==> src/rtl/logc_pkg.sv <==
// Shared constants and helper functions for the multi-channel log compressor.
package logc_pkg;

  localparam int DEF_DATA_WIDTH    = 48;
  localparam int DEF_FRAC_WIDTH    = 16;
  localparam int DEF_MIN_THRESHOLD = 1;

  // Widest sample the leading-one helper accepts; narrower samples are zero-extended.
  localparam int LOD_WIDTH = 64;

  // Width needed to index n items, never less than one bit.
  function automatic int clog2_safe(input int n);
    return (n <= 2) ? 1 : $clog2(n);
  endfunction

  // Index of the most significant set bit; returns 0 for a zero input.
  function automatic int lod(input logic [LOD_WIDTH-1:0] x);
    int idx;
    idx = 0;
    for (int i = 0; i < LOD_WIDTH; i++) begin
      if (x[i]) idx = i;
    end
    return idx;
  endfunction

endpackage

==> src/rtl/logc_rr_arb.sv <==
// Round-robin arbiter: grants the first requester at or above rr_ptr, wrapping,
// and moves rr_ptr past the granted channel when the grant is used.
module logc_rr_arb
  import logc_pkg::*;
#(
  parameter int NUM_CH   = 4,
  parameter int CH_WIDTH = clog2_safe(NUM_CH)
) (
  input  logic                clk,
  input  logic                reset,
  input  logic [NUM_CH-1:0]   req,
  input  logic                advance,
  output logic [NUM_CH-1:0]   grant,
  output logic [CH_WIDTH-1:0] grant_idx
);

  logic [CH_WIDTH-1:0] r_rr_ptr;

  // Pick the lowest requester at/above rr_ptr, else the lowest requester overall.
  always_comb begin
    // NOTE: every output gets a default before the loops so no path leaves it unassigned (no latch).
    grant_idx = '0;
    for (int c = NUM_CH - 1; c >= 0; c--) begin
      if (req[c]) grant_idx = CH_WIDTH'(c);
    end
    for (int c = NUM_CH - 1; c >= 0; c--) begin
      if (req[c] && (CH_WIDTH'(c) >= r_rr_ptr)) grant_idx = CH_WIDTH'(c);
    end
    grant = (|req) ? (NUM_CH'(1) << grant_idx) : '0;
  end

  // Advance the pointer past the channel that was just served.
  always_ff @(posedge clk or posedge reset) begin
    // NOTE: state registers use non-blocking assignments so every flop samples pre-edge values.
    if (reset) begin
      r_rr_ptr <= '0;
    end else if (advance) begin
      r_rr_ptr <= (grant_idx == CH_WIDTH'(NUM_CH - 1)) ? '0 : grant_idx + 1'b1;
    end
  end

endmodule

==> src/rtl/logc_mc.sv <==
// Multi-channel Mitchell log2 compressor: round-robin admission into a shared
// three-stage pipeline (clamp, leading-one detect, normalise) with a
// backpressured, channel-tagged output and a saturating clamp counter.
module logc_mc
  import logc_pkg::*;
#(
  parameter int DATA_WIDTH    = DEF_DATA_WIDTH,
  parameter int FRAC_WIDTH    = DEF_FRAC_WIDTH,
  parameter int NUM_CH        = 4,
  parameter int MIN_THRESHOLD = DEF_MIN_THRESHOLD,
  parameter int SHIFT_WIDTH   = $clog2(DATA_WIDTH),
  parameter int CH_WIDTH      = clog2_safe(NUM_CH),
  parameter int CNT_WIDTH     = 16
) (
  input  logic                         clk,
  input  logic                         reset,
  input  logic [NUM_CH-1:0]            in_valid,
  input  logic [NUM_CH*DATA_WIDTH-1:0] in_data,
  output logic [NUM_CH-1:0]            in_ready,
  output logic                         out_valid,
  input  logic                         out_ready,
  output logic [CH_WIDTH-1:0]          out_ch,
  output logic [SHIFT_WIDTH-1:0]       out_int,
  output logic [FRAC_WIDTH-1:0]        out_frac,
  output logic                         out_clamped,
  output logic [CNT_WIDTH-1:0]         clamp_count,
  input  logic                         clamp_clr
);

  localparam logic [DATA_WIDTH-1:0] MIN_X = DATA_WIDTH'(MIN_THRESHOLD);

  logic                  w_pipe_en;
  logic                  w_accept;
  logic [NUM_CH-1:0]     w_grant;
  logic [CH_WIDTH-1:0]   w_grant_idx;
  logic [DATA_WIDTH-1:0] w_sel_data;
  logic                  w_below;

  logic                   r_s1_valid, r_s2_valid, r_s3_valid;
  logic [CH_WIDTH-1:0]    r_s1_ch, r_s2_ch, r_out_ch;
  logic [DATA_WIDTH-1:0]  r_s1_x, r_s2_x;
  logic                   r_s1_clamped, r_s2_clamped, r_out_clamped;
  logic [SHIFT_WIDTH-1:0] r_s2_int, r_out_int;
  logic [FRAC_WIDTH-1:0]  r_out_frac;
  logic [CNT_WIDTH-1:0]   r_clamp_count;

  logic [SHIFT_WIDTH-1:0]           w_shift;
  logic [DATA_WIDTH-2:0]            w_norm;
  logic [DATA_WIDTH-2+FRAC_WIDTH:0] w_frac_ext;
  logic [FRAC_WIDTH-1:0]            w_frac;

  // The whole pipeline moves unless a finished result is waiting on the consumer.
  assign w_pipe_en = !r_s3_valid || out_ready;
  assign w_accept  = (|in_valid) && w_pipe_en && !reset;
  assign in_ready  = reset ? '0 : (w_grant & {NUM_CH{w_pipe_en}});

  logc_rr_arb #(
    .NUM_CH   (NUM_CH),
    .CH_WIDTH (CH_WIDTH)
  ) u_arb (
    .clk       (clk),
    .reset     (reset),
    .req       (in_valid),
    .advance   (w_accept),
    .grant     (w_grant),
    .grant_idx (w_grant_idx)
  );

  // Select the granted channel's sample.
  always_comb begin
    w_sel_data = '0;
    for (int c = 0; c < NUM_CH; c++) begin
      if (w_grant[c]) w_sel_data = in_data[c*DATA_WIDTH +: DATA_WIDTH];
    end
  end

  assign w_below = (w_sel_data < MIN_X);

  // Normalise: shift the leading one to the top; the bits below it are the mantissa.
  assign w_shift    = SHIFT_WIDTH'(DATA_WIDTH - 1) - r_s2_int;
  assign w_norm     = (DATA_WIDTH-1)'(r_s2_x << w_shift);
  assign w_frac_ext = {w_norm, {FRAC_WIDTH{1'b0}}};
  assign w_frac     = FRAC_WIDTH'(w_frac_ext >> (DATA_WIDTH - 1));

  // Stage-valid flags advance together whenever the pipeline is enabled.
  always_ff @(posedge clk or posedge reset) begin
    if (reset) begin
      r_s1_valid <= 1'b0;
      r_s2_valid <= 1'b0;
      r_s3_valid <= 1'b0;
    end else if (w_pipe_en) begin
      r_s1_valid <= w_accept;
      r_s2_valid <= r_s1_valid;
      r_s3_valid <= r_s2_valid;
    end
  end

  // S1 clamp/capture and S2 leading-one detect.
  always_ff @(posedge clk) begin
    // NOTE: datapath registers are qualified by the valid flags, so they carry no reset.
    if (w_pipe_en) begin
      r_s1_ch      <= w_grant_idx;
      r_s1_x       <= w_below ? MIN_X : w_sel_data;
      r_s1_clamped <= w_below;
      r_s2_ch      <= r_s1_ch;
      r_s2_x       <= r_s1_x;
      r_s2_int     <= SHIFT_WIDTH'(lod(LOD_WIDTH'(r_s1_x)));
      r_s2_clamped <= r_s1_clamped;
    end
  end

  // S3 output registers; they only change when a valid result moves in.
  always_ff @(posedge clk or posedge reset) begin
    if (reset) begin
      r_out_ch      <= '0;
      r_out_int     <= '0;
      r_out_frac    <= '0;
      r_out_clamped <= 1'b0;
    end else if (w_pipe_en && r_s2_valid) begin
      r_out_ch      <= r_s2_ch;
      r_out_int     <= r_s2_int;
      r_out_frac    <= w_frac;
      r_out_clamped <= r_s2_clamped;
    end
  end

  // Count clamped results as they are handed off; clear wins over increment.
  always_ff @(posedge clk or posedge reset) begin
    if (reset) begin
      r_clamp_count <= '0;
    end else if (clamp_clr) begin
      r_clamp_count <= '0;
    end else if (r_s3_valid && out_ready && r_out_clamped && (r_clamp_count != '1)) begin
      r_clamp_count <= r_clamp_count + 1'b1;
    end
  end

  assign out_valid   = r_s3_valid;
  assign out_ch      = r_out_ch;
  assign out_int     = r_out_int;
  assign out_frac    = r_out_frac;
  assign out_clamped = r_out_clamped;
  assign clamp_count = r_clamp_count;

endmodule

==> config.mk <==
export PLATFORM = asap7
export DESIGN_NAME = logc_mc
export DESIGN_NICKNAME = d
export VERILOG_FILES = /design/src/rtl/logc_pkg.sv /design/src/rtl/logc_rr_arb.sv /design/src/rtl/logc_mc.sv
export SDC_FILE = /design/constraint.sdc
export NUM_CORES = 1
export LEC_CHECK = 0
export BUFFER_PORTS_ARGS = -buffer_cell BUFx2_ASAP7_75t_R
export CAP_MARGIN = 20
export CELL_PAD_IN_SITES_DETAIL_PLACEMENT = 1
export CELL_PAD_IN_SITES_GLOBAL_PLACEMENT = 1
export CORE_ASPECT_RATIO = 0.75
export CORE_MARGIN = 1
export CORE_UTILIZATION = 40
export CORNER = WC
export DETAILED_ROUTE_END_ITERATION = 12
export MAX_ROUTING_LAYER = M5
export PLACE_DENSITY_LB_ADDON = 0.15
export SYNTH_ARGS = -nofsm -noshare
export SYNTH_HDL_FRONTEND = slang
export SYNTH_SLANG_ARGS = --single-unit
==> constraint.sdc <==
# times in ps, capacitances in fF
create_clock -name clk -period 1350 [get_ports clk]
set_clock_uncertainty 20 [all_clocks]
set_input_delay 0 -clock clk [delete_from_list [all_inputs] [get_ports clk]]
set_output_delay 0 -clock clk [all_outputs]
set_load 0.5 [all_outputs]
==> flow_summary.ini <==
[cts]
cts.clk_slew.worst_paths_ps = 19
cts_tree = done
cts_setup_buffers = 0
clock-sinks = 153
htreeDepth = 4
clock_path_buffers = 2
cts_root_buf = BUFx8
numCtsBuffers = 17
clock_latency_ps = 115
ctsHoldBuffers = 207
ctsResizeCount = 0

[sta]
worst_pin_slew_ps = 271
rsz0062_at_grt = no
maxSlewViolCount = 0
fmax_mhz = 1070
layout_min_cycle_time_ps = 932
finalHoldViolCount = 0
whs_ps = 4.95
setup_viol = 0
slew_headroom = 0.152
period_share = 0.691
tns_ps = 0

[route]
drt_iter0_drc = 469
drc = 0
viasPerCell = 7.76
firstDrtPassIters = 4
routed_wl_um = 4560
num_vias = 13600
wl_per_cell_um = 2.60
postRouteAntennaNets = 0

[setup_path]
endpoint_kind = flop
cp_common_cell = OR4x1
cp.buffers_inverters = 2
crit_fanout = 49
slowest_delay_ps = 127
critical_path.top_delay_family = simple AND/OR/NAND/NOR gates
worstSetupPathType = reg2reg
cp_cell_sequence = AO21x1 > AOI21x1 > OA21x2 > BUFx2 > AND2x2 > OR4x1 > OR5x1 > OR4x1 > OR4x1 > OA31x2 > AO32x1 > BUFx2
worst_ep_required_time_ps = 1433
start_kind = flop
critPathArrivalTime_ps = 1016
cpMaxStageDelayCell = DFFASRHQNx1

[power]
pwr-share-seq = 0.286
p_sw_mw = 0.305
ir_drop_uv = 1580
intPower_mw = 0.519
finalPower_mw = 0.827
p_leak_nw = 2080
power.density_mw_per_mm2 = 4430
pwr-share-comb = 0.545
power_switching_share = 0.369
power_frac_clock = 0.169

[synth]
syn_area_um2 = 149
synthCells = 1231
ys_ff_latch = 153
ys_warn_count = 1
synth-seq-area-share = 0.326
synth_cell_types = 35
syn_avg_cell_area_um2 = 0.121

[global_route]
grt_pass1_vias = 13000
grt_pass1_wl_um = 6940
grt_usage = 0.158
grt-ovfl-total = 0
grt_max_degree = 69

[placed_design]
detailed_place_hpwl_um = 3490
gp_congestion = 0.665
port_buffers = 245

[layout]
post-route-util = 0.509
final_layout_size_suffix_gt1_frac = 0.505
antennaDiodeCount = 0
layout_commonest_cell = BUFx2
syn2layout_area_growth_pct = 25.1
fillerInstances = 2694
final_cell_mix = BUFx2, AO21x1, INVx1
nets = 1816

[die]
row_count = 61
dieArea_um2 = 455
io_pins = 246
die_w_um = 24.3
start_util = 0.407
core-area_um2 = 366
die_y_um = 18.7

[run]
cap_violations = 0

[worst_hold_path]
hold_path.class = in2reg

[status]
status = completed
[registers in the layout (all words and copies together) (netlist names)]
register and cells:
clamp_count 16, u_arb.r_rr_ptr 2, out_frac 16, r_s1_x 48
r_s2_valid 1, r_s2_clamped 1, out_int 6, r_s2_ch 2
r_s2_x 47, r_s1_clamped 1, out_valid 1, out_clamped 1
out_ch 2, r_s1_ch 2, r_s1_valid 1, r_s2_int 6
[synth_stat cells]
master | number | area share
AND2x2 | 72 | 0.042
AND2x4 | 1 | 0.00098
AND3x1 | 25 | 0.015
AND4x1 | 11 | 0.0075
AND5x1 | 2 | 0.0016
AO21x1 | 131 | 0.077
AO221x1 | 25 | 0.024
AO222x2 | 42 | 0.049
AO22x1 | 4 | 0.0035
AO32x1 | 59 | 0.046
AOI21x1 | 30 | 0.023
AOI221x1 | 2 | 0.0027
AOI22x1 | 4 | 0.0039
BUFx2 | 127 | 0.062
BUFx3 | 13 | 0.0076
BUFx4f | 1 | 0.00078
BUFx6f | 2 | 0.0020
DFFASRHQNx1 | 46 | 0.12
DFFHQNx1 | 107 | 0.21
INVx1 | 132 | 0.039
INVx2 | 1 | 0.00039
NAND2x1 | 111 | 0.065
NOR2x1 | 11 | 0.0065
OA211x2 | 64 | 0.050
OA21x2 | 105 | 0.072
OA22x2 | 1 | 0.00098
OA31x2 | 1 | 0.0015
OAI21x1 | 14 | 0.011
OAI22x1 | 2 | 0.0020
OR2x2 | 24 | 0.014
OR3x1 | 23 | 0.013
OR4x1 | 26 | 0.018
OR5x1 | 5 | 0.0039
TIEHIx1 | 1 | 0.00029
XNOR2x2 | 6 | 0.0065
[power by group through the flow]
stage | combinational [mW] | sequential [mW] | clock (mW)
4_1_cts | 0.448 | 0.236 | 0.141
2_1_floorplan | 0.379 | 0.223 | 0
3_5_place_dp | 0.413 | 0.239 | 0
5_1_grt | 0.473 | 0.241 | 0.145
3_3_place_gp | 0.410 | 0.239 | 0
6_report | 0.451 | 0.237 | 0.140
[per-stage QoR]
step                area (µm²)  instances  setup slack, ps
floorplan                  151       1276              610
global placement           163       1512              467
detailed placement         163       1512              462
CTS                        187       1751              428
global route               187       1751              395
finish                     187       1751              418
[layout make-up]
cell class | instances | area [µm²] | share of cell area
Multi-Input combinational cell | 801 | 83.8 | 0.449
Sequential cell | 153 | 48.7 | 0.261
Timing Repair Buffer | 464 | 33.9 | 0.182
Clock buffer | 20 | 6.62 | 0.0355
Inverter | 133 | 5.92 | 0.0317
Tap cell | 122 | 3.56 | 0.0191
Clock inverter | 12 | 2.03 | 0.0109
Tie cell | 46 | 2.01 | 0.0108
[metal layers]
layer  track usage  vias to the layer above  share of wire  routed length [µm]
M1               -                     5152              -                   -
M2           0.294                     7283           0.40                1810
M3           0.227                      942           0.45                2070
M4          0.0394                      206           0.11                 505
M5          0.0322                        0          0.038                 175
M6               -                        0              0                   0
M7               -                        -              0                   0
[tightest hold or removal path: stages]
cell and delay (ps):
BUFx2 26, AO221x1 44, BUFx2 31, AO32x1 28
BUFx2 27
[cell families after synthesis]
group | after synthesis | synth area share
XOR/XNOR | 6 | 0.00645
buffers and inverters | 276 | 0.112
AO/OA/AOI/OAI | 484 | 0.368
AND/OR/NAND/NOR | 311 | 0.188
flip-flops | 153 | 0.326
other | 1 | 0.000293
[final timing paths]
path,start,to,slack [ps],depth (start not counted)
max,u_arb.r_rr_ptr[1],r_s1_x[36],418,12
min,in_data[90],r_s1_x[42],5,5
max reg2reg,u_arb.r_rr_ptr[1],r_s1_x[36],418,12
min reg2reg,r_s1_ch[0],r_s2_ch[0],53,1
max in group asynchronous,reset,out_frac[3],1222,6
min in group asynchronous,reset,out_frac[5],10,6
Note: power is estimated with default switching activity, not from simulation.
